File: src/rtl/counter_pkg.sv
// Shared encodings for the counter family: direction and bound-handling values
// driven onto the mode and sat inputs.
package counter_pkg;

    localparam logic COUNT_UP   = 1'b1;
    localparam logic COUNT_DOWN = 1'b0;
    localparam logic MODE_WRAP  = 1'b0;
    localparam logic MODE_SAT   = 1'b1;

endpackage : counter_pkg

File: src/rtl/count_prescaler.sv
// Tick generator: raises tick on every PRESCALE-th cycle that has en=1.
// clr restarts the count; tick is combinational so the parent steps on that same edge.
module count_prescaler #(
    parameter int PRESCALE = 4
) (
    input  logic clock,
    input  logic rst,
    input  logic clr,
    input  logic en,
    output logic tick
);

    localparam int CW = (PRESCALE > 1) ? $clog2(PRESCALE) : 1;
    localparam logic [CW-1:0] LAST = CW'(PRESCALE - 1);

    if (PRESCALE < 1) begin : g_bad_prescale
        $error("count_prescaler: PRESCALE must be >= 1");
    end

    logic [CW-1:0] cnt;

    assign tick = en && (cnt == LAST);

    always_ff @(posedge clock) begin
        if (rst || clr) begin
            cnt <= '0;
        end else if (tick) begin
            cnt <= '0;
        end else if (en) begin
            cnt <= cnt + CW'(1);
        end
    end

endmodule : count_prescaler

File: src/rtl/mod_n_up_down_counter.sv
// Modulo-N up/down counter with load, saturate-or-wrap bounds, a wrap pulse and
// a sticky overflow flag. Define MOD_COUNTER_PRESCALE_EN to add an input prescaler.
module mod_n_up_down_counter
    import counter_pkg::*;
#(
    parameter int WIDTH   = 8,
    parameter int MODULUS = 10
`ifdef MOD_COUNTER_PRESCALE_EN
    ,
    parameter int PRESCALE = 4
`endif
) (
    input  logic             clock,
    input  logic             rst,
    input  logic             en,
    input  logic             mode,
    input  logic             sat,
    input  logic             load,
    input  logic [WIDTH-1:0] din,
    input  logic             clr_ovf,
    output logic [WIDTH-1:0] dout,
    output logic             wrap,
    output logic             ovf
);

    // Compare constants carry one extra bit so MODULUS = 2**WIDTH stays representable.
    localparam logic [WIDTH:0]   MOD_EXT = (WIDTH + 1)'(MODULUS);
    localparam logic [WIDTH:0]   TOP_EXT = (WIDTH + 1)'(MODULUS - 1);
    localparam logic [WIDTH-1:0] TOP     = WIDTH'(MODULUS - 1);

    if (MODULUS < 2 || longint'(MODULUS) > (longint'(1) << WIDTH)) begin : g_bad_modulus
        $error("mod_n_up_down_counter: MODULUS must lie in 2..2**WIDTH");
    end

    logic             step;
    logic             boundary;
    logic [WIDTH-1:0] load_val;
    logic [WIDTH-1:0] next_dout;

`ifdef MOD_COUNTER_PRESCALE_EN
    count_prescaler #(
        .PRESCALE(PRESCALE)
    ) u_prescaler (
        .clock(clock),
        .rst  (rst),
        .clr  (load),
        .en   (en),
        .tick (step)
    );
`else
    assign step = en;
`endif

    assign load_val = ({1'b0, din} >= MOD_EXT) ? TOP : din;
    assign boundary = step && !load &&
                      ((mode == COUNT_UP) ? ({1'b0, dout} >= TOP_EXT) : (dout == '0));

    always_comb begin
        // NOTE: default first so every path assigns next_dout and no latch is inferred.
        next_dout = dout;
        if (load) begin
            next_dout = load_val;
        end else if (boundary) begin
            if (sat == MODE_WRAP) begin
                next_dout = (mode == COUNT_UP) ? '0 : TOP;
            end
        end else if (step) begin
            next_dout = (mode == COUNT_UP) ? dout + WIDTH'(1) : dout - WIDTH'(1);
        end
    end

    always_ff @(posedge clock) begin
        // NOTE: non-blocking assignments so every register samples pre-edge values.
        if (rst) begin
            dout <= '0;
            wrap <= 1'b0;
            ovf  <= 1'b0;
        end else begin
            dout <= next_dout;
            wrap <= boundary;
            ovf  <= boundary | (ovf & ~clr_ovf);
        end
    end

endmodule : mod_n_up_down_counter

File: config.mk
export PLATFORM = asap7
export DESIGN_NAME = mod_n_up_down_counter
export DESIGN_NICKNAME = d
export VERILOG_FILES = /design/src/rtl/counter_pkg.sv /design/src/rtl/count_prescaler.sv /design/src/rtl/mod_n_up_down_counter.sv
export SDC_FILE = /design/constraint.sdc
export NUM_CORES = 1
export LEC_CHECK = 0
export BUFFER_PORTS_ARGS = -buffer_cell BUFx4_ASAP7_75t_R
export CAP_MARGIN = 15
export CORE_ASPECT_RATIO = 1.5
export CORE_UTILIZATION = 25
export CORNER = BC
export DETAILED_ROUTE_END_ITERATION = 10
export SETUP_SLACK_MARGIN = 15.0
export SLEW_MARGIN = 20
export SYNTH_ARGS = -nofsm -noshare
export SYNTH_HDL_FRONTEND = slang
export SYNTH_SLANG_ARGS = --single-unit
File: constraint.sdc
# times in ps, capacitances in fF
create_clock -name clock -period 255 [get_ports clock]
set_input_delay 12.75 -clock clock [delete_from_list [all_inputs] [get_ports clock]]
set_output_delay 12.75 -clock clock [all_outputs]
set_load 1 [all_outputs]
==> reports/qor.csv, run 1 <==
metric,value,unit
yosysTopAreaCell,DFFHQNx1,
wl_per_cell,1.42,µm
hpwl,231,µm
rsz0062_at_grt,no,
clock_path_buffers,2,
cp_slowest_stage_delay,55,ps
diodes,0,
syn_area,12.9,µm²
cts_buffers,3,
status,finished clean,
grt-ovfl-total,0,
fillers,276,
setup_slack,52.7,ps
utilization,32.7,%
root_buffer,BUFx2,
path_cells,AND4x1 > AND2x2 > AO221x2 > OR2x4 > OA211x2,
p_leak,0.00950,µW
start_util,25.7,%
io_buffers,24,
synth_area_leaders,"DFFHQNx1 23%, NOR2x1 8.8%, AO32x1 5.4%",
drv_cap,0,
area_delta_synth_final,27.3,%
synth-seq-cells,10,
htree_levels,1,
track_usage,4.43,%
synthArstFlopShare,0,%
seq_area_frac_synth,22.5,%
synth_comb_area_leader,simple AND/OR/NAND/NOR gates,
min_period,202,ps
max-slew-margin-rel,79.1,%
avgSynthCellArea,0.118,µm²
finalSetupTns,0,ps
cts_sinks,10,
synthAdderAreaFrac,1.58,%
final_cell_mix,"24 x BUFx4, 16 x INVx1, 13 x NOR2x1",
yosys_warnings,1,
synth_compound_area_share,25.4,%
period_share,79.3,%
fin_worst_skew,1.31,ps
hold_viol,0,
grt_pass1_wl,462,µm
rows,32,
layout.area.seq,2.92,µm²
timing.fmax,4940,MHz
num-nets-final,147,
dp_slack,49.0,ps
setup_viol,0,
gp_congestion,0.489,
ys.flop_type,DFFHQNx1,
netlist_instances,110,
via_per_inst,5.48,
tightest_slew,66.8,ps
pwr_density_cell,12500,nW/µm²
synth-simple-area-share,33.0,%
cts_tree,done,
clk_latency,29,ps
path_buf_inv,0,
critPathArrivalTime,224,ps
final_common_cell,BUFx4,
route.detailed.drc,0,
die-height,10.8,µm
ir_drop,3420,µV
grt_pass1_vias,1078,
path_clk_slew,13,ps
die-area,85.1,µm²
stdcell_count,193,
start_kind,register,
cpMaxStageDelayCell,DFFHQNx1,
drt-total-wl,275,µm
dr_total_vias,1058,
antenna_left,0,
placed_cell_area,16.2,µm²
hp-class,input port to register,
cp_max_fo,13,
synthXorXnorAreaFrac,3.72,%
grt_max_degree,14,
worst_ep_required_time,277,ps
synth_cell_type_count,28,
num_io_pins,25,
dp_cells,189,
end_kind,register,
firstDrtPassIters,3,
core-area,50.4,µm²
critPathKind,register to register,
synth_nets,126,
yosys.area.top_type_share,22.5,%
path_delay_family,simple AND/OR/NAND/NOR gates,
slew_viol_final,0,
layout-drive-gt1-share,41.1,%
dieWidth,7.87,µm
drtIter0Drc,38,
final_area,16.5,µm²
multi_input_area,8.24,µm²
routing by layer:
layer,wire [µm],track usage [%],vias up,share of wire (%)
M1,-,-,421,-
M2,96,8.12,565,35
M3,140,9.02,60,51
M4,25,2.22,12,9.1
M5,12,2.29,0,4.4
M6,0,0,0,0
M7,0,0,-,0
Yosys cell counts, types with 2 or more instances:
cell	instances
BUFx3	3
OA211x2	4
NOR3x1	2
AO21x1	6
OR3x1	2
NOR2x1	13
OR2x4	2
XNOR2x2	3
AO221x2	4
BUFx6f	4
INVx1	16
DFFHQNx1	10
AND4x1	6
BUFx4f	2
AO32x1	6
AND3x1	6
OR2x2	2
AND2x2	7
NAND2x1	3
area by class of cell:
| cell class | instances | area share, % |
|---|---|---|
| Multi-Input combinational cell | 75 | 50.0 |
| Sequential cell | 10 | 17.7 |
| Timing Repair Buffer | 25 | 15.3 |
| Tap cell | 64 | 11.3 |
| Inverter | 16 | 4.25 |
| Clock buffer | 3 | 1.33 |
registers in the layout, indices dropped and copies added, names as in the netlist:
register and count:
wrap 1, dout 8, ovf 1
logic make-up after synthesis:
logic type	Yosys count
simple gates	45
compound gates	26
buf+inv	25
flops	10
xor+xnor	3
fa+ha+maj	1
worst min-delay path, cell delays in order:
cell and delay [ps]:
BUFx2 10, BUFx4 19, AOI221x1 9
per-stage QoR:
| step | total power, µW | hold WS, ps |
|---|---|---|
| 6_report | 205 | 11.6 |
| 3_3_place_gp | 170 | 31.8 |
| 4_1_cts | 206 | 10.9 |
| 2_1_floorplan | 157 | 24.9 |
| 5_1_grt | 213 | 10.6 |
| 3_5_place_dp | 171 | 31.5 |
worst paths after layout:
| kind | from | end | slack (ps) | cells past startpoint |
|---|---|---|---|---|
| min | rst | dout[3]$_SDFFE_PP0P_ | 12 | 3 |
| min reg2reg | ovf$_SDFF_PP0_ | ovf$_SDFF_PP0_ | 56 | 3 |
| max | dout[4]$_SDFFE_PP0P_ | dout[0]$_SDFFE_PP0P_ | 53 | 5 |
| max reg2reg | dout[4]$_SDFFE_PP0P_ | dout[0]$_SDFFE_PP0P_ | 53 | 5 |
repair_timing:
item                       in CTS  in global routing
setup endpoints to repair       0                  0
hold buffers                    1                  0
resized for setup               0                  0
setup buffers                   0                  0
hold endpoints to repair        1                  0
power breakdown:
group          internal [µW]  switching [µW]  leakage [µW]  total (µW)
clock                   15.8            19.6      0.000130        35.4
sequential              67.1            12.0       0.00163        79.1
combinational           50.5            40.1       0.00774        90.6
total                    133            71.7       0.00950         205
(Power assumes the default switching activity.)
==> run 2, diff against run 1 <==
Settings changed: ABC_AREA set to 1.
Clock period 255 ps to 200 ps, I/O delays scaled along.
==> run 2 against run 1 <==
Compared with the run above: area after synthesis is 6.7% higher; via count is 7.1% higher; first-iteration DRC count fell by 63%; largest cell class unchanged; largest power group unchanged; die area grew 5.2%; fmax rose by 9.7%; power grew 78%.
==> reports/qor.csv, run 2 <==
metric,value,unit,change
status,finished clean,,
grt-ovfl-total,0,,unchanged
layout-drive-gt1-share,46.5,%,+5.4 points
route.detailed.drc,0,,unchanged
grt_pass1_vias,1156,,+7.2%
diodes,0,,unchanged
largest_reg_flops,8,,unchanged
io_buffers,24,,unchanged
via_per_inst,4.80,,-12%
dieWidth,8.06,µm,+2.4%
cts_buffers,3,,unchanged
synth_cell_type_count,19,,-32%
drt-total-wl,304,µm,+11%
drv_cap,0,,unchanged
p_leak,0.0129,µW,+35%
num_io_pins,25,,unchanged
rows,33,,+3.1%
hpwl,267,µm,+16%
critPathArrivalTime,213,ps,-12 ps
die-area,89.5,µm²,+5.2%
hp-class,input port to register,,
synth-seq-cells,10,,unchanged
fin_worst_skew,1.59,ps,+0.279 ps
die-height,11.1,µm,+2.7%
yosys_warnings,1,,unchanged
period_share,92.2,%,+13 points
path_clk_slew,15,ps,+2 ps
firstDrtPassIters,3,,unchanged
rsz0062_at_grt,yes,,
cp_max_fo,5,,-8
grt_pass1_wl,490,µm,+6.1%
area_delta_synth_final,47.0,%,
grt_max_degree,12,,-2
synth_nets,140,,+11%
antenna_left,0,,unchanged
seq_area_frac_synth,21.1,%,-1.4 points
start_util,25.8,%,+0.16 points
setup_viol,0,,unchanged
dp_cells,223,,+18%
final_common_cell,BUFx4,,
clock_path_buffers,2,,unchanged
synthArstFlopShare,0,%,unchanged
avgSynthCellArea,0.111,µm²,-5.4%
yosysTopAreaCell,DFFHQNx1,,
drtIter0Drc,14,,-63%
ys.flop_type,DFFHQNx1,,
synth_area_leaders,"DFFHQNx1 21%, AOI21x1 9.3%, AO21x1 8.9%",,
regMostFlops,dout,,
pwr_density_cell,18000,nW/µm²,+45%
yosysMostFrequentCell,INVx1,,
start_kind,register,,
track_usage,4.46,%,+0.030 points
max-slew-margin-rel,84.1,%,+5.0 points
wl_per_cell,1.29,µm,-9.6%
finalSetupTns,0,ps,unchanged
synth_common_cells,"24 x INVx1, 14 x AO21x1, 12 x NOR2x1, 11 x AOI21x1, 11 x NAND2x1",,
num-nets-final,187,,+27%
core-area,53.4,µm²,+6.0%
top_regs,"dout: 8 flops, ovf: 1 flops, wrap: 1 flops",,
final_cell_mix,"24 x BUFx4, 23 x INVx1, 18 x BUFx3",,
syn_area,13.8,µm²,+6.7%
htree_levels,1,,unchanged
gp_congestion,0.481,,-1.6%
yosys.area.top_type_share,21.1,%,-1.4 points
cts_tree,done,,
fillers,309,,+12%
ir_drop,2440,µV,-29%
netlist_instances,124,,+13%
slew_viol_final,0,,unchanged
tightest_slew,50.8,ps,-15.9 ps
hold_viol,0,,unchanged
critPathKind,register to register,,
end_kind,register,,
dr_total_vias,1133,,+7.1%
min_period,184,ps,-17.8 ps
cts_sinks,10,,unchanged
root_buffer,BUFx2,,
timing.fmax,5420,MHz,+9.7%
clk_latency,30,ps,about the same
worst_ep_required_time,228,ps,-49 ps
stdcell_count,236,,+22%
==> run 2: changes by cell type in the layout (fill, tap and decap cells not counted), sizes merged, moves of 6 or more <==
| cell | before | now |
|---|---|---|
| XOR2 | 0 | 7 |
| NAND2 | 3 | 11 |
| INV | 16 | 25 |
| OA21 | 1 | 7 |
| AND4 | 7 | 0 |
| AO21 | 6 | 14 |
| AOI21 | 1 | 11 |
| BUF | 28 | 49 |
==> run 2: cell families after synthesis <==
kind of cell | synth area share (%)
AOI/OAI and AO/OA | 31.4
and+or+nand+nor | 23.7
buffers and inverters | 10.7
xor gates and xnor gates | 11.6
DFF | 21.1
adders and majority gates | 1.48
==> run 2: metrics by stage <==
stage	power [µW]	worst slack, ps	instance area (µm²)	hold slack (ps)	utilization [%]
global placement	296	9.09	19.1	28.4	35.7
global route	379	11.0	20.3	0.750	38.0
finish	366	15.6	20.3	1.61	38.0
CTS	356	15.6	19.5	0.0266	36.6
floorplan	246	0.308	14.0	14.0	-
detailed placement	295	8.00	19.1	28.5	35.7
==> run 2: final timing paths <==
check | startpoint | end | slack, ps | depth (start not counted)
worst min register to register | ovf$_SDFF_PP0_ | ovf$_SDFF_PP0_ | 50 | 2
worst max register to register | dout[1]$_SDFFE_PP0P_ | dout[4]$_SDFFE_PP0P_ | 16 | 9
worst max-delay path | dout[1]$_SDFFE_PP0P_ | dout[4]$_SDFFE_PP0P_ | 16 | 9
worst min-delay path | clr_ovf | ovf$_SDFF_PP0_ | 2 | 3
==> run 2: power breakdown <==
part	internal [µW]	switching, µW	total [µW]	leakage [µW]
Sequential	88.7	7.95	96.7	0.00174
Clock	32.1	27.9	59.9	0.000217
Combinational	112	97.1	209	0.0109
==> run 2: per-layer routing <==
layer | track usage, % | routed length (µm)
M2 | 6.70 | 93
M3 | 11.0 | 177
M4 | 0.504 | 9
M5 | 3.36 | 24
M6 | 0 | 0
M7 | 0 | 0
==> run 2: repair_timing <==
item / CTS / global route
setup endpoints to repair: 7 / 8
hold buffers: 1 / 1
pin swaps: 1 / 22
hold endpoints to repair: 1 / 1
gates resized for setup: 2 / 0
setup buffers: 0 / 7
==> run 2: critical path: stages, from the launching register on <==
cell      delay (ps)
DFFHQNx1          42
BUFx3             17
NAND2x1            8
NOR2x1            12
NAND3x1           17
AOI21x1           10
OAI21x1           27
BUFx3             23
OA21x2            17
NOR2x1             7
==> run 2: area by class of cell <==
class	count	area (µm²)	area share [%]
Timing Repair Buffer	45	4.32	21.3
Inverter	25	1.17	5.75
Clock buffer	4	0.335	1.65
Sequential cell	10	2.96	14.6
Tap cell	66	1.92	9.49
Multi-Input combinational cell	86	9.58	47.2
==> run 3, diff against run 2 <==
==> constraint.sdc (replaced) <==
# times in ps, capacitances in fF
create_clock -name clock -period 200 [get_ports clock]
set_input_delay 30 -clock clock [delete_from_list [all_inputs] [get_ports clock]]
set_output_delay 30 -clock clock [all_outputs]
set_load 1 [all_outputs]
==> run 3 against run 2 <==
Compared with the run above: critical path type unchanged; critical endpoint is now dout[1]$_SDFFE_PP0P_; highest routed layer unchanged; die area did not move; count of clock-buffer cells in the layout did not move; critical path depth fell by 1; global-route usage rose by 0.073 points; utilization fell by 0.27 points.
==> reports/qor.csv, run 3 (same netlist as run 2, synthesis figures left out) <==
metric,value,unit,change
status,finished clean,,
timing.fmax,5490,MHz,+1.2%
area_delta_synth_final,46.0,%,
cts_buffers,3,,unchanged
clk_latency,30,ps,about the same
final_cell_mix,"24 x BUFx4, 23 x INVx1, 18 x BUFx3",,
wl_per_cell,1.29,µm,+0.19%
dieWidth,8.06,µm,unchanged
cpMaxStageDelayCell,DFFHQNx1,,
io_buffers,24,,unchanged
p_leak,0.0126,µW,-1.8%
die-height,11.1,µm,unchanged
tightest_slew,48.3,ps,-2.53 ps
path_delay_family,compound AO/OA/AOI/OAI gates,,
largest_reg_flops,8,,unchanged
setup_slack,17.8,ps,+2.21 ps
worstReg2RegStart,dout[4]$_SDFFE_PP0P_,,
path_clk_slew,17,ps,+2 ps
core-area,53.4,µm²,unchanged
period_share,91.1,%,-1.1 points
setup_viol,0,,unchanged
diodes,0,,unchanged
dr_total_vias,1140,,+0.62%
cts_sinks,10,,unchanged
drv_cap,0,,unchanged
final_area,20.1,µm²,-0.72%
ir_drop,2410,µV,-1.1%
grt_pass1_wl,499,µm,+1.8%
cts_hold_buf,0,,-1
dp_slack,10.9,ps,+2.95 ps
antenna_left,0,,unchanged
rrSetupSlack,18,ps,+2 ps
die-area,89.5,µm²,unchanged
hold_viol,0,,unchanged
critPathMostFrequentCell,AOI21x1,,
htree_levels,1,,unchanged
min_period,182,ps,-2.21 ps
worst_ep_required_time,222,ps,-6 ps
cts_tree,done,,
max-slew-margin-rel,84.9,%,+0.79 points
critPathKind,register to register,,
num_io_pins,25,,unchanged
firstDrtPassIters,2,,-1
cp_max_fo,8,,+3
fin_worst_skew,2.22,ps,+0.629 ps
layout-drive-gt1-share,45.8,%,-0.64 points
rsz0062_at_grt,yes,,
gp_congestion,0.473,,-1.7%
regMostFlops,dout,,
hold_ws,14.0,ps,+12.3 ps
num-nets-final,185,,-1.1%
root_buffer,BUFx2,,
start_kind,register,,
clock_path_buffers,2,,unchanged
track_usage,4.53,%,+0.073 points
route.detailed.drc,0,,unchanged
grt_max_degree,10,,-2
path_buf_inv,1,,-1
path_cells,NAND2x1 > NOR2x1 > NAND3x1 > AOI21x1 > OAI21x1 > INVx5 > AO21x1 > AOI21x1,,
placed_cell_area,19.4,µm²,+1.7%
rows,33,,unchanged
worstHoldStart,rst,,
pwr_density_cell,18100,nW/µm²,+0.64%
drtIter0Drc,19,,+5
slew_viol_final,0,,unchanged
top_regs,"dout: 8 flops, ovf: 1 flops, wrap: 1 flops",,
end_kind,register,,
critPathArrivalTime,204,ps,-9 ps
drt-total-wl,302,µm,-0.66%
cp_slowest_stage_delay,41,ps,about the same
start_util,25.8,%,unchanged
hpwl,268,µm,+0.34%
hp-class,input port to register,,
fillers,295,,-4.5%
grt_pass1_vias,1194,,+3.3%
cp-startpoint,dout[4]$_SDFFE_PP0P_,,
final_common_cell,BUFx4,,
dp_cells,226,,+1.3%
grt-ovfl-total,0,,unchanged
finalSetupTns,0,ps,unchanged
via_per_inst,4.87,,+1.5%
stdcell_count,234,,-0.85%
[run 3: cell types whose count changed in the layout (fill, tap and decap cells not counted), sizes merged]
cell	change
BUF	-2
[run 3: power breakdown]
group	total, µW	internal (µW)	switching (µW)
Clock	61.7	32.1	29.6
Combinational	206	112	94.6
Sequential	97.3	88.6	8.73
[run 3: path summary, 6_finish.rpt]
path	endpoint	depth (start not counted)
hold reg to reg	ovf$_SDFF_PP0_	2
hold / removal	dout[6]$_SDFFE_PP0P_	2
setup / recovery	dout[1]$_SDFFE_PP0P_	8
setup reg to reg	dout[1]$_SDFFE_PP0P_	8
[run 3: metal layers]
metal,up-vias,share of wire (%),GRT usage [%],wire length (µm)
M1,479,-,-,-
M3,35,58,10.7,174
M2,605,31,6.95,93
M5,0,8.3,3.36,25
M6,0,0,0,0
M4,21,3.3,0.916,10
M7,-,0,0,0
[run 3: timing repair]
action | CTS | global route
resized for setup | 2 | 0
endpoints found under the setup margin | 3 | 8
setup buffers | 0 | 4
gates cloned | 0 | 0
endpoints found under the hold margin | 0 | 0
pin swaps | 1 | 7
[run 3: cell type report]
| class | instances | area [µm²] | share of cell area (%) |
|---|---|---|---|
| Clock buffer | 4 | 0.335 | 1.67 |
| Inverter | 25 | 1.17 | 5.79 |
| Multi-Input combinational cell | 86 | 9.58 | 47.6 |
| Sequential cell | 10 | 2.96 | 14.7 |
| Tap cell | 66 | 1.92 | 9.56 |
| Timing Repair Buffer | 43 | 4.17 | 20.7 |
[run 3: per-stage QoR]
| step | util (%) | power, µW |
|---|---|---|
| floorplan | - | 246 |
| global placement | 36.3 | 300 |
| detailed placement | 36.3 | 299 |
| CTS | 37.0 | 361 |
| global route | 37.7 | 378 |
| finish | 37.7 | 365 |
